This design was run with modified .lib files in place of the original ASAP7 PDK's. Gate delays, capacitances and power were changed (see the excerpt below), so these are not the results of the original ASAP7. The PDK's .lef, .gds and wire RC files are unchanged.

==> src/rtl/alu_instr_sequencer.sv <==
// Control-step sequencer: drives every CPU_Datapath strobe to fetch and run one reg-reg ALU instruction.
// Latency: T0..T5 then DONE (6 cycles), 7 for mul/div, +1 per memory wait cycle; outputs decoded from state.
// Backpressure: mem_ready low holds the sequencer in T1W (Read/MDRin held) with no timeout; start only taken in IDLE.
module alu_instr_sequencer #(
  parameter logic [4:0] MUL_OP = 5'b01111,
  parameter logic [4:0] DIV_OP = 5'b10000,
  parameter logic [4:0] MAX_OP = 5'b10000
) (
  input  logic        clk,
  input  logic        clr,
  input  logic        start,
  input  logic        continuous,
  input  logic        mem_ready,
  input  logic [31:0] IR,
  output logic        PCout,
  output logic        MARin,
  output logic        IncPC,
  output logic        PCin,
  output logic        Read,
  output logic        MDRin,
  output logic        MDRout,
  output logic        IRin,
  output logic        Yin,
  output logic        Yout,
  output logic        Zin,
  output logic        ZLOin,
  output logic        ZHIin,
  output logic        ZLowSelect,
  output logic        ZHighSelect,
  output logic        ZLOout,
  output logic        ZHIout,
  output logic        HIin,
  output logic        Loin,
  output logic [15:0] Rin,
  output logic [15:0] Rout,
  output logic [4:0]  ALUSelection,
  output logic        busy,
  output logic        done,
  output logic        illegal,
  output logic [3:0]  state
);

  typedef enum logic [3:0] {
    S_IDLE = 4'd0,
    S_T0   = 4'd1,
    S_T1   = 4'd2,
    S_T1W  = 4'd3,
    S_T2   = 4'd4,
    S_T3   = 4'd5,
    S_T4   = 4'd6,
    S_T5   = 4'd7,
    S_T6   = 4'd8,
    S_DONE = 4'd9,
    S_ILL  = 4'd10
  } state_t;

  state_t cur_st;
  state_t nxt_st;

  logic [4:0] opcode;
  logic [3:0] ra;
  logic [3:0] rb;
  logic [3:0] rc;
  logic       wide_op;
  logic       illegal_op;
  logic       unused_ir;

  // IR fields are only meaningful from T3 onward; the low 15 bits carry no register-register information.
  assign opcode     = IR[31:27];
  assign ra         = IR[26:23];
  assign rb         = IR[22:19];
  assign rc         = IR[18:15];
  assign unused_ir  = ^IR[14:0];
  assign wide_op    = (opcode == MUL_OP) || (opcode == DIV_OP);
  assign illegal_op = (opcode > MAX_OP);
  assign state      = cur_st;

  // State register; clr drops straight to IDLE so no partial step can finish.
  always_ff @(posedge clk or negedge clr) begin
    if (!clr) begin
      cur_st <= S_IDLE;
    end else begin
      cur_st <= nxt_st;
    end
  end

  // Next-state and strobe decode; every strobe is a pure function of state (plus IR in T3..T6).
  always_comb begin
    nxt_st       = cur_st;
    PCout        = 1'b0;
    MARin        = 1'b0;
    IncPC        = 1'b0;
    PCin         = 1'b0;
    Read         = 1'b0;
    MDRin        = 1'b0;
    MDRout       = 1'b0;
    IRin         = 1'b0;
    Yin          = 1'b0;
    Yout         = 1'b0;
    Zin          = 1'b0;
    ZLOin        = 1'b0;
    ZHIin        = 1'b0;
    ZLowSelect   = 1'b0;
    ZHighSelect  = 1'b0;
    ZLOout       = 1'b0;
    ZHIout       = 1'b0;
    HIin         = 1'b0;
    Loin         = 1'b0;
    Rin          = 16'h0000;
    Rout         = 16'h0000;
    ALUSelection = 5'b00000;
    busy         = 1'b0;
    done         = 1'b0;
    illegal      = 1'b0;
    case (cur_st)
      S_IDLE: begin
        if (start) nxt_st = S_T0;
      end
      S_T0: begin
        busy       = 1'b1;
        PCout      = 1'b1;
        MARin      = 1'b1;
        IncPC      = 1'b1;
        Zin        = 1'b1;
        ZLOin      = 1'b1;
        ZLowSelect = 1'b1;
        nxt_st     = S_T1;
      end
      S_T1: begin
        busy   = 1'b1;
        ZLOout = 1'b1;
        PCin   = 1'b1;
        Read   = 1'b1;
        MDRin  = 1'b1;
        nxt_st = mem_ready ? S_T2 : S_T1W;
      end
      S_T1W: begin
        // PC was already written in T1; only the memory read is held here.
        busy   = 1'b1;
        Read   = 1'b1;
        MDRin  = 1'b1;
        if (mem_ready) nxt_st = S_T2;
      end
      S_T2: begin
        busy   = 1'b1;
        MDRout = 1'b1;
        IRin   = 1'b1;
        nxt_st = S_T3;
      end
      S_T3: begin
        busy = 1'b1;
        if (illegal_op) begin
          nxt_st = S_ILL;
        end else begin
          Rout   = 16'd1 << rb;
          Yin    = 1'b1;
          nxt_st = S_T4;
        end
      end
      S_T4: begin
        busy         = 1'b1;
        Yout         = 1'b1;
        Rout         = 16'd1 << rc;
        ALUSelection = opcode;
        Zin          = 1'b1;
        ZLOin        = 1'b1;
        ZLowSelect   = 1'b1;
        ZHIin        = wide_op;
        ZHighSelect  = wide_op;
        nxt_st       = S_T5;
      end
      S_T5: begin
        busy   = 1'b1;
        ZLOout = 1'b1;
        if (wide_op) begin
          Loin   = 1'b1;
          nxt_st = S_T6;
        end else begin
          Rin    = 16'd1 << ra;
          nxt_st = S_DONE;
        end
      end
      S_T6: begin
        busy   = 1'b1;
        ZHIout = 1'b1;
        HIin   = 1'b1;
        nxt_st = S_DONE;
      end
      S_DONE: begin
        done   = 1'b1;
        nxt_st = continuous ? S_T0 : S_IDLE;
      end
      S_ILL: begin
        illegal = 1'b1;
        nxt_st  = S_IDLE;
      end
      default: begin
        nxt_st = S_IDLE;
      end
    endcase
  end

endmodule

==> config.mk <==
export PLATFORM = asap7
export DESIGN_NAME = alu_instr_sequencer
export DESIGN_NICKNAME = d
export VERILOG_FILES = /design/src/rtl/alu_instr_sequencer.sv
export SDC_FILE = /design/constraint.sdc
export NUM_CORES = 1
export LEC_CHECK = 0
export BUFFER_PORTS_ARGS = -buffer_cell BUFx2_ASAP7_75t_R
export CAP_MARGIN = 15
export CORE_MARGIN = 1
export CORE_UTILIZATION = 40
export CORNER = TC
export DETAILED_ROUTE_END_ITERATION = 6
export PLACE_DENSITY = 0.83
export SYNTH_ARGS = -nofsm -noshare
export SYNTH_HDL_FRONTEND = slang
export SYNTH_SLANG_ARGS = --single-unit
export TC_NLDM_LIB_FILES = /design/modified/asap7sc7p5t_AO_RVT_TT_nldm_211120.lib /design/modified/asap7sc7p5t_INVBUF_RVT_TT_nldm_220122.lib /design/modified/asap7sc7p5t_OA_RVT_TT_nldm_211120.lib /design/modified/asap7sc7p5t_SIMPLE_RVT_TT_nldm_211120.lib /design/modified/asap7sc7p5t_SEQ_RVT_TT_nldm_220123.lib
==> constraint.sdc <==
# times in ps, capacitances in fF
create_clock -name clk -period 467 [get_ports clk]
set_input_delay 70.05 -clock clk [delete_from_list [all_inputs] [get_ports clk]]
set_output_delay 70.05 -clock clk [all_outputs]
set_load 10 [all_outputs]
==> asap7_excerpts/config.mk <==
# Excerpt of asap7/config.mk
# A value set with ?= is a default, which the design's own settings replace.
export DONT_USE_CELLS          = *x1p*_ASAP7* *xp*_ASAP7*
export DONT_USE_CELLS          += SDF* ICG*
export IO_PLACER_H             ?= M4
export IO_PLACER_V             ?= M5
export MIN_ROUTING_LAYER       ?= M2
export MIN_CLK_ROUTING_LAYER   ?= M4
export MAX_ROUTING_LAYER       ?= M7
==> asap7_excerpts/tech.lef <==
# Excerpt of asap7/lef/asap7_tech_1x_201209.lef
LAYER M2
  TYPE ROUTING ;
  DIRECTION HORIZONTAL ;
  WIDTH 0.018 ;
  PITCH 0.045 0.036 ;
END M2
LAYER M3
  TYPE ROUTING ;
  DIRECTION VERTICAL ;
  PITCH 0.036 ;
  WIDTH 0.018 ;
END M3
LAYER M4
  TYPE ROUTING ;
  DIRECTION HORIZONTAL ;
  PITCH 0.048 ;
  WIDTH 0.024 ;
END M4
LAYER M5
  TYPE ROUTING ;
  DIRECTION VERTICAL ;
  PITCH 0.048 ;
  WIDTH 0.024 ;
END M5
LAYER M6
  TYPE ROUTING ;
  DIRECTION HORIZONTAL ;
  PITCH 0.064 ;
  WIDTH 0.032 ;
END M6
LAYER M7
  TYPE ROUTING ;
  DIRECTION VERTICAL ;
  PITCH 0.064 ;
  WIDTH 0.032 ;
  TYPE ROUTING ;
  DIRECTION VERTICAL ;
END M7
# Excerpt of asap7/lef/asap7sc7p5t_28_R_1x_220121a.lef
SITE asap7sc7p5t
  CLASS CORE ;
  SIZE 0.054 BY 0.270 ;
END asap7sc7p5t
==> asap7_excerpts/setRC.tcl <==
# Excerpt of asap7/setRC.tcl
# Resistance in kohm and capacitance in fF, per um of wire. Final timing uses extracted values instead.
set_layer_rc -layer M2 -resistance 4.62311E-02 -capacitance 1.84542E-01
set_layer_rc -layer M3 -resistance 3.63251E-02 -capacitance 1.53955E-01
set_layer_rc -layer M4 -resistance 2.03083E-02 -capacitance 1.89434E-01
set_layer_rc -layer M5 -resistance 1.93005E-02 -capacitance 1.71593E-01
set_layer_rc -layer M6 -resistance 1.18619E-02 -capacitance 1.76146E-01
set_layer_rc -layer M7 -resistance 1.25311E-02 -capacitance 1.47030E-01
set_wire_rc -signal -resistance 3.23151E-02 -capacitance 1.73323E-01
set_wire_rc -clock -resistance 5.13971E-02 -capacitance 1.44549E-01
==> asap7_excerpts/modified/cells.lib <==
/* modified .lib: these are not the original PDK's values */
/* Excerpt of the modified library that the flow read. It holds, for a selection of cell families,
   the type with the most total area after synthesis of the first run. It also covers part of the
   worst setup path after synthesis of the first run. Delay tables are given for some arcs of that
   path, cut to the rows and columns near its slews and loads. The other tables are samples, cut to
   their first index points. Units and nominal conditions, the same in each file, are given once.
   Everything else is left out. */
/* /design/modified/asap7sc7p5t_AO_RVT_TT_nldm_211120.lib (modified) */
library (asap7sc7p5t_AO_RVT_TT_nldm_211120) {
  delay_model : table_lookup;
  capacitive_load_unit (1,ff);
  leakage_power_unit : "1pW";
  time_unit : "1ps";
  voltage_unit : "1V";
  nom_voltage : 0.7;
  lu_table_template (delay_template_7x7_x1) {
    variable_1 : input_net_transition;
    variable_2 : total_output_net_capacitance;
  }
  power_lut_template (power_template_7x7_x1) {
    variable_1 : input_transition_time;
    variable_2 : total_output_net_capacitance;
  }
  cell (AO32x1_ASAP7_75t_R) {
    area : 0.11664;
    leakage_power () {
      value : 168.906;
    }
    pin (Y) {
      direction : output;
      function : "(A1 * A2 * A3) + (B1 * B2)";
      timing () {
        related_pin : "A1";
        timing_sense : positive_unate;
        timing_type : combinational;
        cell_rise (delay_template_7x7_x1) {
          index_1 ("5, 10");
          index_2 ("0.72, 1.44");
          values ( \
            "20.3372, 23.7102", \
            "21.5258, 24.9481" \
          );
        }
      }
      internal_power () {
        related_pin : "B2";
        when : "(!A1 * !A2 * !A3 * B1)";
        rise_power (power_template_7x7_x1) {
          index_1 ("5, 10, 20");
          index_2 ("0.72, 1.44");
          values ( \
            "0.144854, 0.150107", \
            "0.141295, 0.146488", \
            "0.135834, 0.139713" \
          );
        }
      }
    }
    pin (A1) {
      direction : input;
      capacitance : 0.517471;
      rise_capacitance : 0.513466;
      fall_capacitance : 0.517471;
    }
    pin (A2) {
      direction : input;
      capacitance : 0.429378;
      rise_capacitance : 0.429378;
      fall_capacitance : 0.425577;
    }
    pin (A3) {
      direction : input;
      capacitance : 0.479287;
      rise_capacitance : 0.479287;
      fall_capacitance : 0.474883;
    }
    pin (B1) {
      direction : input;
      capacitance : 0.456343;
      rise_capacitance : 0.456343;
      fall_capacitance : 0.456328;
    }
    pin (B2) {
      direction : input;
      capacitance : 0.413167;
      rise_capacitance : 0.413167;
      fall_capacitance : 0.407338;
    }
  }
}
/* /design/modified/asap7sc7p5t_INVBUF_RVT_TT_nldm_220122.lib (modified) */
library (asap7sc7p5t_INVBUF_RVT_TT_nldm_211120) {
  lu_table_template (delay_template_7x7_x1) {
    variable_1 : input_net_transition;
    variable_2 : total_output_net_capacitance;
  }
  cell (BUFx2_ASAP7_75t_R) {
    area : 0.0729;
    leakage_power () {
      value : 177.354;
    }
    pin (Y) {
      direction : output;
      function : "A";
    }
    pin (A) {
      direction : input;
      capacitance : 0.635792;
      rise_capacitance : 0.635792;
      fall_capacitance : 0.635734;
    }
  }
  cell (BUFx3_ASAP7_75t_R) {
    area : 0.08748;
    pin (Y) {
      direction : output;
      function : "A";
      timing () {
        related_pin : "A";
        timing_sense : positive_unate;
        timing_type : combinational;
        cell_rise (delay_template_7x7_x1) {
          index_1 ("10, 20, 40, 80");
          index_2 ("11.52, 23.04, 46.08");
          values ( \
            "44.8814, 66.6947, 110.06", \
            "49.3609, 71.1822, 114.552", \
            "57.1238, 78.9218, 122.085", \
            "67.397, 89.2356, 132.498" \
          );
        }
      }
    }
    pin (A) {
      direction : input;
      capacitance : 0.749212;
      rise_capacitance : 0.749212;
      fall_capacitance : 0.749184;
    }
  }
  cell (INVx1_ASAP7_75t_R) {
    area : 0.04374;
    leakage_power () {
      value : 50.6472;
    }
    pin (Y) {
      direction : output;
      function : "!A";
    }
    pin (A) {
      direction : input;
      capacitance : 0.805906;
      rise_capacitance : 0.805906;
      fall_capacitance : 0.805541;
    }
  }
  cell (INVx4_ASAP7_75t_R) {
    area : 0.08748;
    pin (Y) {
      direction : output;
      function : "!A";
      timing () {
        related_pin : "A";
        timing_sense : negative_unate;
        timing_type : combinational;
        cell_rise (delay_template_7x7_x1) {
          index_1 ("40, 80, 160");
          index_2 ("11.52, 23.04");
          values ( \
            "44.8458, 64.1406", \
            "61.177, 86.493", \
            "83.8254, 118.799" \
          );
        }
      }
    }
    pin (A) {
      direction : input;
      capacitance : 3.03739;
      rise_capacitance : 3.03693;
      fall_capacitance : 3.03739;
    }
  }
}
/* /design/modified/asap7sc7p5t_OA_RVT_TT_nldm_211120.lib (modified) */
library (asap7sc7p5t_OA_RVT_TT_nldm_211120) {
  lu_table_template (delay_template_7x7_x1) {
    variable_1 : input_net_transition;
    variable_2 : total_output_net_capacitance;
  }
  cell (OA21x2_ASAP7_75t_R) {
    area : 0.10206;
    leakage_power () {
      value : 348.531;
    }
    pin (Y) {
      direction : output;
      function : "(A1 * B) + (A2 * B)";
      timing () {
        related_pin : "A1";
        timing_sense : positive_unate;
        timing_type : combinational;
        cell_rise (delay_template_7x7_x1) {
          index_1 ("5, 10, 20");
          index_2 ("1.44, 2.88, 5.76");
          values ( \
            "30.5006, 35.8334, 45.0893", \
            "32.6998, 38.029, 47.2735", \
            "37.4866, 42.7348, 51.9956" \
          );
        }
      }
    }
    pin (A1) {
      direction : input;
      capacitance : 0.726636;
      rise_capacitance : 0.71676;
      fall_capacitance : 0.726636;
    }
    pin (A2) {
      direction : input;
      capacitance : 0.766207;
      rise_capacitance : 0.76494;
      fall_capacitance : 0.766207;
    }
    pin (B) {
      direction : input;
      capacitance : 0.750177;
      rise_capacitance : 0.750177;
      fall_capacitance : 0.740295;
    }
  }
}
/* /design/modified/asap7sc7p5t_SIMPLE_RVT_TT_nldm_211120.lib (modified) */
library (asap7sc7p5t_SIMPLE_RVT_TT_nldm_211120) {
  lu_table_template (delay_template_7x7_x1) {
    variable_1 : input_net_transition;
    variable_2 : total_output_net_capacitance;
  }
  power_lut_template (power_template_7x7_x1) {
    variable_1 : input_transition_time;
    variable_2 : total_output_net_capacitance;
  }
  cell (AND2x2_ASAP7_75t_R) {
    area : 0.08748;
    pin (Y) {
      direction : output;
      function : "(A * B)";
      timing () {
        related_pin : "A";
        timing_sense : positive_unate;
        timing_type : combinational;
        cell_rise (delay_template_7x7_x1) {
          index_1 ("20, 40, 80, 160");
          index_2 ("2.88, 5.76, 11.52");
          values ( \
            "40.1654, 49.6069, 67.2237", \
            "46.0048, 55.5882, 73.2589", \
            "54.4998, 64.1594, 81.9347", \
            "65.7109, 75.5565, 93.457" \
          );
        }
      }
    }
    pin (A) {
      direction : input;
      capacitance : 0.671823;
      rise_capacitance : 0.671823;
      fall_capacitance : 0.653443;
    }
    pin (B) {
      direction : input;
      capacitance : 0.731588;
      rise_capacitance : 0.731175;
      fall_capacitance : 0.731588;
    }
  }
  cell (AND3x1_ASAP7_75t_R) {
    area : 0.08748;
    leakage_power () {
      value : 185.398;
    }
    pin (Y) {
      direction : output;
      function : "(A * B * C)";
      internal_power () {
        related_pin : "C";
        rise_power (power_template_7x7_x1) {
          index_1 ("5, 10");
          index_2 ("0.72, 1.44, 2.88");
          values ( \
            "0.0826888, 0.0862958, 0.0901727", \
            "0.0799697, 0.0834114, 0.0873115" \
          );
        }
      }
    }
    pin (A) {
      direction : input;
      capacitance : 0.819759;
      rise_capacitance : 0.818852;
      fall_capacitance : 0.819759;
    }
    pin (B) {
      direction : input;
      capacitance : 0.768691;
      rise_capacitance : 0.768691;
      fall_capacitance : 0.75213;
    }
    pin (C) {
      direction : input;
      capacitance : 0.767683;
      rise_capacitance : 0.767683;
      fall_capacitance : 0.749595;
    }
  }
  cell (NAND2x1_ASAP7_75t_R) {
    area : 0.08748;
    leakage_power () {
      value : 154.188;
    }
    pin (Y) {
      direction : output;
      function : "(!A) + (!B)";
      timing () {
        related_pin : "A";
        timing_sense : negative_unate;
        timing_type : combinational;
        cell_rise (delay_template_7x7_x1) {
          index_1 ("5, 10, 20");
          index_2 ("0.72, 1.44");
          values ( \
            "17.1222, 22.0131", \
            "19.9526, 25.0041", \
            "25.9887, 30.9449" \
          );
        }
      }
    }
    pin (A) {
      direction : input;
      capacitance : 1.02979;
      rise_capacitance : 1.02979;
      fall_capacitance : 0.99213;
    }
    pin (B) {
      direction : input;
      capacitance : 1.02994;
      rise_capacitance : 1.0284;
      fall_capacitance : 1.02994;
    }
  }
  cell (NOR2x1_ASAP7_75t_R) {
    area : 0.08748;
    leakage_power () {
      value : 124.735;
    }
    pin (Y) {
      direction : output;
      function : "(!A * !B)";
      timing () {
        related_pin : "A";
        timing_sense : negative_unate;
        timing_type : combinational;
        cell_rise (delay_template_7x7_x1) {
          index_1 ("5, 10");
          index_2 ("0.72, 1.44");
          values ( \
            "8.9263, 11.6247", \
            "10.3724, 13.0921" \
          );
        }
      }
    }
    pin (A) {
      direction : input;
      capacitance : 1.20163;
      rise_capacitance : 1.15649;
      fall_capacitance : 1.20163;
    }
    pin (B) {
      direction : input;
      capacitance : 1.22062;
      rise_capacitance : 1.22062;
      fall_capacitance : 1.21765;
    }
  }
  cell (OR3x1_ASAP7_75t_R) {
    area : 0.08748;
    leakage_power () {
      value : 152.131;
    }
    pin (Y) {
      direction : output;
      function : "(A) + (B) + (C)";
      timing () {
        related_pin : "A";
        timing_sense : positive_unate;
        timing_type : combinational;
        cell_rise (delay_template_7x7_x1) {
          index_1 ("5, 10");
          index_2 ("0.72, 1.44");
          values ( \
            "13.8369, 17.0196", \
            "15.5796, 18.7563" \
          );
        }
      }
    }
    pin (A) {
      direction : input;
      capacitance : 0.786707;
      rise_capacitance : 0.786707;
      fall_capacitance : 0.783918;
    }
    pin (B) {
      direction : input;
      capacitance : 0.735572;
      rise_capacitance : 0.720518;
      fall_capacitance : 0.735572;
    }
    pin (C) {
      direction : input;
      capacitance : 0.735953;
      rise_capacitance : 0.719494;
      fall_capacitance : 0.735953;
    }
  }
  cell (TIEHIx1_ASAP7_75t_R) {
    area : 0.04374;
    leakage_power () {
      value : 1.30648;
    }
    pin (H) {
      direction : output;
      function : "1";
    }
  }
  cell (XNOR2x2_ASAP7_75t_R) {
    area : 0.16038;
    leakage_power () {
      value : 359.536;
    }
    pin (Y) {
      direction : output;
      function : "(A * B) + (!A * !B)";
      timing () {
        related_pin : "A";
        timing_sense : positive_unate;
        timing_type : combinational;
        when : "B";
        cell_rise (delay_template_7x7_x1) {
          index_1 ("5, 10, 20");
          index_2 ("1.44, 2.88");
          values ( \
            "26.366, 30.8157", \
            "27.7562, 32.2053", \
            "30.463, 34.8973" \
          );
        }
      }
    }
    pin (A) {
      direction : input;
      capacitance : 1.34226;
      rise_capacitance : 1.33638;
      fall_capacitance : 1.34226;
    }
    pin (B) {
      direction : input;
      capacitance : 1.29768;
      rise_capacitance : 1.29768;
      fall_capacitance : 1.15336;
    }
  }
}
/* /design/modified/asap7sc7p5t_SEQ_RVT_TT_nldm_220123.lib (modified) */
library (asap7sc7p5t_SEQ_RVT_TT_nldm_220123) {
  lu_table_template (delay_template_7x7) {
    variable_1 : input_net_transition;
    variable_2 : total_output_net_capacitance;
  }
  power_lut_template (passive_power_template_7x1) {
    variable_1 : input_transition_time;
  }
  cell (DFFASRHQNx1_ASAP7_75t_R) {
    area : 0.37908;
    leakage_power () {
      value : 314.525;
    }
    pin (QN) {
      direction : output;
      function : "IQN";
      timing () {
        related_pin : "CLK";
        timing_sense : non_unate;
        timing_type : rising_edge;
        cell_fall (delay_template_7x7) {
          index_1 ("5, 10");
          index_2 ("2.88, 5.76, 11.52, 23.04");
          values ( \
            "88.7253, 106.452, 134.983, 186.169", \
            "91.0079, 108.734, 137.272, 188.452" \
          );
        }
      }
    }
    pin (CLK) {
      direction : input;
      capacitance : 0.620285;
      rise_capacitance : 0.620285;
      fall_capacitance : 0.617869;
      internal_power () {
        when : "(!D * !RESETN * !SETN * !QN)";
        rise_power (passive_power_template_7x1) {
          index_1 ("5, 10");
          values ( \
            "0.232302, 0.229774" \
          );
        }
      }
    }
    pin (D) {
      direction : input;
      capacitance : 0.75265;
      rise_capacitance : 0.75265;
      fall_capacitance : 0.748732;
    }
    pin (RESETN) {
      direction : input;
      capacitance : 0.991319;
      rise_capacitance : 0.991319;
      fall_capacitance : 0.988014;
    }
    pin (SETN) {
      direction : input;
      capacitance : 1.44646;
      rise_capacitance : 1.4435;
      fall_capacitance : 1.44646;
    }
    ff (IQN,IQNN) {
      clear : "!SETN";
      clocked_on : "CLK";
      next_state : "!D";
      preset : "!RESETN";
    }
  }
}
The following results are with the modified .lib, not the original.
# Word-level counts from Yosys, hierarchy flattened
# Cells that the tools add are included.
[op_classes]
n_eq_ne = 14
reduce_logical = 7
n_lt_le_gt_ge = 1
shift = 3
muxes = 28
[ops]
columns = ["op", "count"]
rows = [
  ["two-way mux 16 bit", 3],
  ["left shift 1 x 4 -> 16 bit (first input constant)", 3],
  ["one-hot mux 4 bit (10 select lines)", 1],
  ["one-hot mux 16 bit (2 select lines)", 1],
  ["two-way mux 1 bit", 18],
  ["equality test 4 x 3 -> 1 bit (second input constant)", 4],
  ["equality test 4 bit (second input constant)", 3],
  ["two-way mux 4 bit", 3],
  ["equality test 4 x 2 -> 1 bit (second input constant)", 2],
  ["OR reduction 8 bit", 1],
  ["OR reduction 2 bit", 3],
  ["equality test 5 x 4 -> 1 bit (second input constant)", 1],
  ["equality test 5 bit (second input constant)", 1],
  ["> comparator 5 bit (second input constant)", 1],
  ["two-way mux 5 bit", 1],
  ["equality test 4 x 1 -> 1 bit (second input constant)", 1],
  ["zero test 4 bit", 1],
  ["!= test 2 bit (second input constant)", 2],
  ["two-way mux 3 bit", 1],
  ["AND reduction 2 bit", 1],
  ["logical OR 1 bit", 1],
]
[word_totals]
reg_bits = 4
elab_cells = 54
output_inout_bits = 63

# Logic depth before layout (Yosys ltp)
# Gate-level depths: netlist of the first run.
[logic_depth]
ltp_word = 4
depth_mapped = 5
depth_no_buf = 4

# Worst setup path before layout of the first run
# Ideal clock, no wire load.
[synth_timing]
path_kind = "register -> output"
startpoint = "reg cur_st[1] (netlist: state[1])"
endpoint = "out ZHighSelect"
stages_incl_launch_ff = 6
setup_slack_ps = -69.9
arrival_time_ps = 466.8
path_cell_list = "DFFASRHQNx1 > INVx4 > AND4x1 > BUFx3 > AND2x2 > BUFx2"
[synth_between]
elab_chain_cells = 2
[synth_rtl]
columns = ["element", "line_no", "rtl"]
rows = [
  ["from (decl)", "57", "state_t cur_st;"],
  ["from (signal assigned)", "83", "cur_st <= nxt_st;"],
  ["equality test 4 x 3 -> 1 bit", "--", ""],
  ["two-way mux 1 bit", "--", ""],
  ["to (decl)", "29", "output logic ZHighSelect,"],
]
# No other way between the ends.

# Worst setup path after layout of the first run
[layout_timing]
startpoint = "reg cur_st[1] (netlist: state[1])"
endpoint = "out Rin[4]"
[layout_between]
elab_chain_cells = 2
[layout_rtl]
columns = ["element", "line_no", "rtl"]
rows = [
  ["equality test 4 x 3 -> 1 bit", "115", "case (cur_st)"],
  ["two-way mux 16 bit", "115", ""],
  ["to (decl)", "34", "output logic [15:0] Rin,"],
]
# No other way between the ends.

# Cells and area after synthesis of the first run, for the excerpt's cell types
[synth_cell_usage]
columns = ["lib_cell", "count", "area_um2"]
rows = [
  ["AO32x1", 15, 1.750],
  ["DFFASRHQNx1", 4, 1.516],
  ["AND3x1", 17, 1.487],
  ["AND2x2", 15, 1.312],
  ["BUFx2", 15, 1.094],
  ["INVx1", 16, 0.700],
  ["NAND2x1", 7, 0.612],
  ["OA21x2", 4, 0.408],
  ["NOR2x1", 4, 0.350],
  ["OR3x1", 4, 0.350],
  ["XNOR2x2", 1, 0.160],
  ["BUFx3", 1, 0.087],
  ["INVx4", 1, 0.087],
  ["TIEHIx1", 1, 0.044],
  ["other types (13)", 34, 4.141],
  ["all cells", 139, 14.099],
]

# Worst setup path after synthesis of the first run, arc by arc
# Ideal clock, no wire load.
[synth_path_start]
path_kind = "register -> output"
launch_clk_at_ps = 0.0
[synth_arcs]
columns = ["lib_cell", "arc", "edges", "input_slew_ps", "output_load_fF", "cell_delay_ps", "t_out_ps"]
rows = [
  ["DFFASRHQNx1", "CLK to QN", "rise to fall", 0.0, 6.51, 107.9, 107.9],
  ["INVx4", "A to Y", "fall to rise", 80.6, 15.63, 70.4, 178.3],
  ["AND4x1", "B to Y", "rise to rise", 84.3, 1.52, 70.8, 249.2],
  ["BUFx3", "A to Y", "rise to rise", 34.7, 16.63, 64.7, 313.9],
  ["AND2x2", "A to Y", "rise to rise", 74.8, 10.64, 78.1, 392.0],
  ["BUFx2", "A to Y", "rise to rise", 77.7, 10.00, 74.9, 466.8],
]
[synth_capture]
arrival_time_ps = 466.8
required_time_ps = 397.0
setup_slack_ps = -69.9

The following results are with the modified .lib, not the original.
==> results.cfg, run 1 <==
[status]
outcome = finished, violations left
failed_checks = negative setup slack

[clock_tree]
cts-buffers-inserted = 3
clk_root_buffer_cell = BUFx2
clk_pin_slew_ps = 17
cts_buffer_depth = 2
clock_latency_ps = 53
cts_tree = built
clock-sinks = 4
cts_max_level = 1
ctsHoldBuffers = 0

[routing]
drc = 0
wl_per_cell_um = 2.13
drt_iter0_drc = 8
drtAntennaViolNets = 0
wl_m3_um = 299
vias = 1898
wl_m4_um = 73
vias_per_cell = 7.08
firstDrtPassIters = 2
totalWireLength_um = 570
wl_m2_um = 153

[floorplanning]
core_um2 = 33.4
floorplan.rows = 21
dieArea_um2 = 63.0
die_x_um = 7.94
fp.dieH_um = 7.94
initial_utilization = 0.422
ios = 100

[placed_design]
hpwl_um = 402
port_buffers = 84
dp_cells = 262
place_congestion = 0.543

[final_layout]
drive_above_1_share = 0.761
final_cells = 268
antennaDiodeCount = 0
syn_to_final_growth_pct = 99.6
nets = 265
largest_reg_flops = 4

[pwr]
switching_power_mw = 0.236
internal_power_mw = 0.130
p_clk_frac = 0.030
power_per_cell_area_nw_per_um2 = 13000
ir_drop_mv = 10.8
p_sw_frac = 0.646
p_leak_nw = 52.2
pwr-share-comb = 0.904
p_seq_frac = 0.066

[hold_path]
hold_path.class = in2async

[worst_setup_path]
cp_slowest_cell = DFFASRHQNx1
crit_path_max_fanout = 7
arrival_ps = 428
max_stage_delay_ps = 105
crit_path_end_kind = output pin
reg2regPathDepth = 6
critical_path_cell_count = 5
crit_path_frequent_cell = AND3x4
critPathTopFamily = simple AND/OR/NAND/NOR gates
critical_path.startpoint_type = flop
required_ps = 397
setup.worst_path.class = reg2out
crit_buf_inv = 2
crit_chain = INVx4 > AND3x4 > AND3x4 > AND5x2 > BUFx6f

[sta]
tns_ps = -549
hold_viol_final = 0
slew_violations = 0
fmax_ghz = 2.01
finalCriticalPeriod_ps = 498
finalSetupViolCount = 34
timing.final.crit_share = 1.07
rsz0062_at_grt = true
worst_slew_pin_slew_ps = 171
max-slew-margin-rel = 0.465
timing.hold.ws_ps = 6.22
final.setup.worst_slack_ps = -31.5
finClkSkew_ps = 2.17

[grt]
track_usage = 0.105
grt_pass1_vias = 1783
grt_pass1_wl_um = 839
grt_start_max_net_pins = 13
grt_overflow = 0

[logic_synthesis]
synth_area_per_cell_um2 = 0.101
syn_inst = 139
ys_seq_elements = 4
mappedNetlistArea_um2 = 14.1
yosysSeqAreaShare = 0.108
yosys_warnings = 1
synth.distinct_cells = 27
synth_flop_cell = DFFASRHQNx1
async_reset_ff_frac = 1.00

[run]
maxCapViolCount = 0
==> cell families (layout without fill, tap and decap cells) <==
kind of cell    count (synthesis)  after routing  share of synthesized area
compound gates                 28             28                      0.242
xor+xnor                        1              1                     0.0114
buf+inv                        35            118                      0.154
flops                           4              4                      0.108
other cells                     1              4                    0.00310
simple gates                   70             71                      0.482
==> path summary, 6_finish.rpt <==
| path | from | endpoint | slack, ps |
|---|---|---|---|
| max | state[1] | Rin[4] | -31 |
| max reg2reg | state[1] | state[2] | 102 |
| min in group clk | start | state[0] | 83 |
| max in group asynchronous | clr | state[0] | 444 |
| min reg2reg | state[3] | state[3] | 164 |
| min | clr | state[1] | 6 |
==> cell usage after synthesis (3+ instances only) <==
cell type | instances | area [um^2]
AND3x1 | 17 | 1.49
DFFASRHQNx1 | 4 | 1.52
NAND2x1 | 7 | 0.612
AND5x1 | 11 | 1.28
OA211x2 | 3 | 0.350
AND4x1 | 7 | 0.714
BUFx2 | 15 | 1.09
AND2x2 | 15 | 1.31
NOR2x1 | 4 | 0.350
INVx1 | 16 | 0.700
OA21x2 | 4 | 0.408
AO32x1 | 15 | 1.75
OR3x1 | 4 | 0.350
==> layout by cell type (no fill, tap or decap) <==
cell type    count
AND2x2           7
AND2x4           8
AND3x1           7
AND3x2           6
AND3x4           7
AND4x1           3
AND4x2           4
AND5x1           1
AND5x2          10
AO211x2          1
AO21x1           1
AO32x1           2
AO32x2          13
AO33x2           2
AOI211x1         1
BUFx2           41
BUFx3           13
BUFx4f           3
BUFx6f          43
DFFASRHQNx1      4
INVx1           14
INVx2            2
INVx3            1
INVx4            1
NAND2x1          7
NOR2x1           4
OA211x2          3
OA21x2           4
OAI21x1          1
OR2x2            2
OR3x1            4
OR4x1            1
TIEHIx1          4
XNOR2x2          1
==> timing repair <==
item | 4_1_cts | 5_1_grt
pin swaps | 11 | 9
gates resized for setup | 131 | 18
gates cloned | 1 | 0
setup buffers | 2 | 0
setup endpoints to repair | 42 | 48
==> metrics by stage <==
step / power (mW) / setup slack [ps] / cell area, um^2 / util
global route: 0.372 / -39.2 / 28.1 / 0.843
global placement: 0.318 / 7.99 / 23.1 / 0.691
finish: 0.366 / -31.5 / 28.1 / 0.843
floorplan: 0.275 / -24.9 / 16.1 / -
detailed placement: 0.321 / 3.59 / 23.1 / 0.691
CTS: 0.353 / -27.3 / 27.4 / 0.822
==> power by group through the flow <==
stage / Sequential, mW / Combinational [mW] / Clock (mW)
2_1_floorplan: 0.0256 / 0.250 / 0
3_3_place_gp: 0.0234 / 0.295 / 0
3_5_place_dp: 0.0236 / 0.298 / 0
4_1_cts: 0.0242 / 0.318 / 0.0107
5_1_grt: 0.0244 / 0.337 / 0.0112
6_report: 0.0242 / 0.331 / 0.0108
==> cell type report <==
class                   instances  area (um^2)
clock buffers                   3        0.219
fillers                       133         5.23
inverters                      18        0.889
multi-input cells             100         13.6
flip-flops and latches          4         1.52
well taps                      42         1.22
tie cells                       4        0.175
repair buffers                 97         10.5
==> metal layers <==
metal | track usage | vias to the layer above | share of wire
M7 | 0 | - | 0
M6 | 0 | 0 | 0
M5 | 0.0507 | 0 | 0.077
M4 | 0.0475 | 57 | 0.13
M3 | 0.242 | 202 | 0.52
M2 | 0.171 | 945 | 0.27
M1 | - | 694 | -
Note: power is estimated with default switching activity, not from simulation.
==> run 2, diff against run 1 <==
--- a/config.mk
+++ b/config.mk
@@ -11,6 +11,7 @@
 export CORE_UTILIZATION = 40
 export CORNER = TC
 export DETAILED_ROUTE_END_ITERATION = 6
+export GPL_TIMING_DRIVEN = 0
 export PLACE_DENSITY = 0.83
 export SYNTH_ARGS = -nofsm -noshare
 export SYNTH_HDL_FRONTEND = slang
The following results are with the modified .lib, not the original.
==> run 2 against run 1 <==
  * The run still ends with negative setup slack unresolved
  * Sequential power about the same
  * Routed wire length up 29%
  * Utilization up 9.9 points
  * Die area unchanged
  * Worst hold slack lost 4.2 ps
  * Final cell count grew 8.2%
  * Clock-buffer cell count stayed put
  * Total power is 21% higher
  * Clock power increased by 6%
  * Largest power group unchanged
==> results.cfg, run 2 (synthesis results as in run 1) <==
[status]
outcome = finished, violations left
failed_checks = negative setup slack

[placed_design]
port_buffers = 81
placed_area_um2 = 23.3
place_ws_ps = -41.1
place_congestion = 0.530
hpwl_um = 412
dp_cells = 265

[hold_path]
hold_path.class = in2async

[routing]
drc = 0
firstDrtPassIters = 4
wl_m4_um = 93
totalWireLength_um = 733
vias_per_cell = 7.25
wl_m2_um = 207
drt_iter0_drc = 30
wl_per_cell_um = 2.53
wl_m3_um = 369
vias = 2103
top_layer = M5
drtAntennaViolNets = 0

[floorplanning]
floorplan.rows = 21
dieArea_um2 = 63.0
die_x_um = 7.94
core_um2 = 33.4
fp.dieH_um = 7.94
ios = 100
initial_utilization = 0.422

[worst_setup_path]
critical_path.startpoint_type = flop
required_ps = 397
crit_path_max_fanout = 5
crit_path_end_kind = output pin
setup.worst_path.class = reg2out
arrival_ps = 449

[sta]
max-slew-margin-rel = 0.489
hold_viol_final = 0
tns_ps = -1350
final.setup.worst_slack_ps = -51.9
finClkSkew_ps = 2.54
timing.final.crit_share = 1.11
worst_slew_pin_slew_ps = 164
finalSetupViolCount = 40
slew_violations = 0
rsz0062_at_grt = true
fmax_ghz = 1.93
finalCriticalPeriod_ps = 519

[grt]
grt_start_max_net_pins = 11
grt_overflow = 0
grt_pass1_vias = 1905
grt_pass1_wl_um = 962
track_usage = 0.126

[clock_tree]
cts-buffers-inserted = 3
cts_buffer_depth = 2
clock-sinks = 4
cts_tree = built
ctsHoldBuffers = 0
cts_max_level = 1
clk_pin_slew_ps = 18
clk_root_buffer_cell = BUFx2
clock_latency_ps = 57

[final_layout]
drive_above_1_share = 0.786
final_common_cell = BUFx6f
fillCellCount = 78
syn_to_final_growth_pct = 123
layout_common_cells = BUFx6f, BUFx2, BUFx3
fin_area_um2 = 31.4
final_cells = 290
antennaDiodeCount = 0
nets = 287
fin_util = 0.942
largest_reg_flops = 4

[pwr]
p_leak_nw = 61.5
power_per_cell_area_nw_per_um2 = 14000
ir_drop_mv = 10.5

[run]
maxCapViolCount = 0
[run 2: worst paths after layout]
kind,start,to,slack [ps],cells past startpoint
setup / recovery,state[1],Rin[9],-52,6
hold / removal,clr,state[0],2,1
setup reg to reg,state[1],state[2],81,7
hold reg to reg,state[3],state[3],153,2
max in group asynchronous,clr,state[2],448,1
min in group clk,start,state[0],74,3
[run 2: critical path: stages, from the launching register on]
cell and delay, ps:
DFFASRHQNx1 105, INVx4 31, AND3x4 54, AND3x4 56, BUFx12f 36, AND5x2 66, BUFx6f 40
[run 2: layout make-up]
cell class	instances	area [um^2]	share of cell area
Sequential cell	4	1.52	0.0482
Tie cell	4	0.175	0.00557
Buffer	16	1.85	0.0589
Tap cell	42	1.22	0.0390
Timing Repair Buffer	104	11.9	0.378
Multi-Input combinational cell	99	13.7	0.435
Inverter	18	0.875	0.0278
Clock buffer	3	0.219	0.00696
[run 2: through the flow]
step	total power [mW]	hold slack [ps]
6_report	0.441	2.01
5_1_grt	0.448	-1.90
4_1_cts	0.401	6.90
3_5_place_dp	0.326	66.7
3_3_place_gp	0.323	66.5
2_1_floorplan	0.275	42.1
[run 2: timing repair]
item,CTS,global route
pin swaps,13,8
gates cloned,1,0
setup buffers,17,5
setup endpoints to repair,48,51
gates resized for setup,145,36
[run 2: report_power, final]
part / internal (mW) / total (mW) / switching [mW]
clock network: 0.00567 / 0.0115 / 0.00586
logic: 0.156 / 0.405 / 0.249
registers: 0.0160 / 0.0243 / 0.00832
total: 0.177 / 0.441 / 0.264
[run 2: per-layer routing]
layer / track usage / vias up
M1: - / 736
M2: 0.218 / 1083
M3: 0.286 / 224
M4: 0.0427 / 60
M5: 0.0629 / 0
M6: 0 / 0
M7: 0 / -
==> run 3, diff against run 2 <==
--- a/config.mk
+++ b/config.mk
@@ -5,14 +5,15 @@
 export SDC_FILE = /design/constraint.sdc
 export NUM_CORES = 1
 export LEC_CHECK = 0
+export ABC_AREA = 1
 export BUFFER_PORTS_ARGS = -buffer_cell BUFx2_ASAP7_75t_R
 export CAP_MARGIN = 15
 export CORE_MARGIN = 1
-export CORE_UTILIZATION = 40
+export CORE_UTILIZATION = 42
 export CORNER = TC
 export DETAILED_ROUTE_END_ITERATION = 6
 export GPL_TIMING_DRIVEN = 0
-export PLACE_DENSITY = 0.83
+export PLACE_DENSITY = 0.82
 export SYNTH_ARGS = -nofsm -noshare
 export SYNTH_HDL_FRONTEND = slang
 export SYNTH_SLANG_ARGS = --single-unit
The following results are with the modified .lib, not the original.
==> run 3 against run 2 <==
  * The run still ends with negative setup slack unresolved
  * First-iteration DRC count is 73% lower
  * Worst hold slack better by 4.7 ps
  * Combinational power is 20% lower
  * Die area is 8.6% higher
  * Maximum frequency is 2.4% higher
  * Total power is 19% lower
  * Clock skew is 0.12 ps higher
  * Critical endpoint is now Rin[1]
==> results.cfg, run 3 <==
[logic_synthesis]
synth.distinct_cells = 25
ys_seq_elements = 4
async_reset_ff_frac = 1.00
yosys_warnings = 1
syn_inst = 169
yosys.area.top_type_share = 0.196
synthTopCellsByCount = NOR2x1, INVx1, AND3x1, AND4x1, AO22x1
synth_top_cell_by_area = NOR2x1
synth_area_per_cell_um2 = 0.0977
synth_most_common_cell = NOR2x1
synth.area.top_cells = NOR2x1, AO22x1, AND4x1
yosysSeqAreaShare = 0.0918
synth_flop_cell = DFFASRHQNx1
mappedNetlistArea_um2 = 16.5

[placed_design]
port_buffers = 80
place_congestion = 0.495
place_ws_ps = -38.1
hpwl_um = 405

[final_layout]
final_common_cell = BUFx2
drive_above_1_share = 0.563
syn_to_final_growth_pct = 77.6
nets = 311
largest_reg_flops = 4
fin_util = 0.795
layout_common_cells = BUFx2, BUFx6f, NOR2x1
antennaDiodeCount = 0

[floorplanning]
ios = 100
die_x_um = 8.27
initial_utilization = 0.448
dieArea_um2 = 68.4
core_um2 = 36.9
floorplan.rows = 22
fp.dieH_um = 8.27

[status]
outcome = finished, violations left
failed_checks = negative setup slack

[sta]
rsz0062_at_grt = true
slew_violations = 0
tns_ps = -631
max-slew-margin-rel = 0.634
fmax_ghz = 1.97
finalSetupViolCount = 30
finClkSkew_ps = 2.65
worst_slew_pin_slew_ps = 117
timing.hold.ws_ps = 6.68
final.setup.worst_slack_ps = -39.6
finalCriticalPeriod_ps = 507
timing.final.crit_share = 1.08
hold_viol_final = 0

[worst_setup_path]
required_ps = 397
crit_path_max_fanout = 8
critical_path.startpoint_type = flop
setup.worst_path.class = reg2out
arrival_ps = 437
reg2regPathDepth = 6
crit_path_end_kind = output pin

[run]
maxCapViolCount = 0

[clock_tree]
clock_latency_ps = 53
clk_root_buffer_cell = BUFx2
cts_buffer_depth = 2
clk_pin_slew_ps = 16
clock-sinks = 4
cts_max_level = 1
cts_tree = built
cts-buffers-inserted = 3
ctsHoldBuffers = 0

[pwr]
p_sw_frac = 0.649
p_leak_nw = 49.9
p_clk_frac = 0.029
switching_power_mw = 0.231
pwr-share-comb = 0.912
internal_power_mw = 0.125
p_seq_frac = 0.058
ir_drop_mv = 4.75
finalPower_mw = 0.355
power_per_cell_area_nw_per_um2 = 12100

[routing]
wl_per_cell_um = 1.81
vias_per_cell = 6.24
vias = 1973
drt_iter0_drc = 8
totalWireLength_um = 573
drc = 0
firstDrtPassIters = 3
drtAntennaViolNets = 0

[grt]
grt_pass1_wl_um = 803
grt_use_m4 = 0.0246
top_usage_layer = M2
use_m2 = 0.190
grt_overflow = 0
track_usage = 0.0919
grt_pass1_vias = 1736
m3_usage = 0.185
grt_start_max_net_pins = 11

[hold_path]
hold_path.class = in2async
==> run 3: changes by cell type after synthesis, sizes merged, moves of 10 or more <==
cell and change:
AND2 -13, AND5 -11, AO22 +16, AO32 -14
INV +10, NOR2 +35
==> run 3: what timing repair did <==
item | 4_1_cts | 5_1_grt
setup buffers | 12 | 5
gates resized for setup | 70 | 46
setup endpoints to repair | 44 | 36
cloned | 0 | 1
pin swaps | 10 | 16
==> run 3: kinds of logic (layout without fill, tap and decap cells) <==
logic type	after synthesis	count (layout)	share of synthesized area
AOI/OAI and AO/OA	26	26	0.194
xor gates and xnor gates	1	1	0.00971
DFF	4	4	0.0918
and+or+nand+nor	95	95	0.547
buffers and inverters	42	142	0.154
other	1	4	0.00265
==> run 3: final cells by class <==
cell class | count | area, um^2
tap | 44 | 1.28
buffer | 14 | 1.44
inverter | 28 | 1.46
fill | 185 | 7.55
clock buffer | 3 | 0.219
sequential | 4 | 1.52
multi-input combinational | 122 | 13.2
timing repair buffer | 97 | 10.0
tie | 4 | 0.175
==> run 3: per-layer routing <==
| metal | vias to the layer above | wire (um) | part of all wire |
|---|---|---|---|
| M1 | 771 | - | - |
| M4 | 52 | 66 | 0.12 |
| M2 | 976 | 182 | 0.32 |
| M5 | 0 | 48 | 0.084 |
| M7 | - | 0 | 0 |
| M3 | 174 | 275 | 0.48 |
| M6 | 0 | 0 | 0 |
==> run 3: final timing paths <==
kind | from | slack (ps) | end
max in group asynchronous | clr | 443 | state[0]
min reg2reg | state[1] | 148 | state[2]
min in group clk | start | 51 | state[0]
max reg2reg | state[2] | 133 | state[0]
max | state[3] | -40 | Rin[1]
min | clr | 7 | state[1]
==> run 3: stage by stage <==
step                      cells  instance area [um^2]
after floorplan             172                  17.5
after global placement      296                  24.6
after detailed placement    296                  24.6
after CTS                   311                  27.7
after global routing        316                  29.3
final                       316                  29.3
==> run 3: critical path, stage by stage, from the launching register on <==
cell and delay [ps]:
DFFASRHQNx1 104, INVx5 31, NOR2x2 19, BUFx12f 34, NAND2x2 23, AOI21x1 26
NAND2x2 69, NOR2x1 29, BUFx6f 42
==> run 3: power by group through the flow <==
stage | Clock (mW) | Sequential, mW | Combinational [mW]
finish | 0.0105 | 0.0207 | 0.324
CTS | 0.0105 | 0.0205 | 0.314
global route | 0.0112 | 0.0209 | 0.332
detailed placement | 0 | 0.0283 | 0.282
floorplan | 0 | 0.0276 | 0.239
global placement | 0 | 0.0283 | 0.281
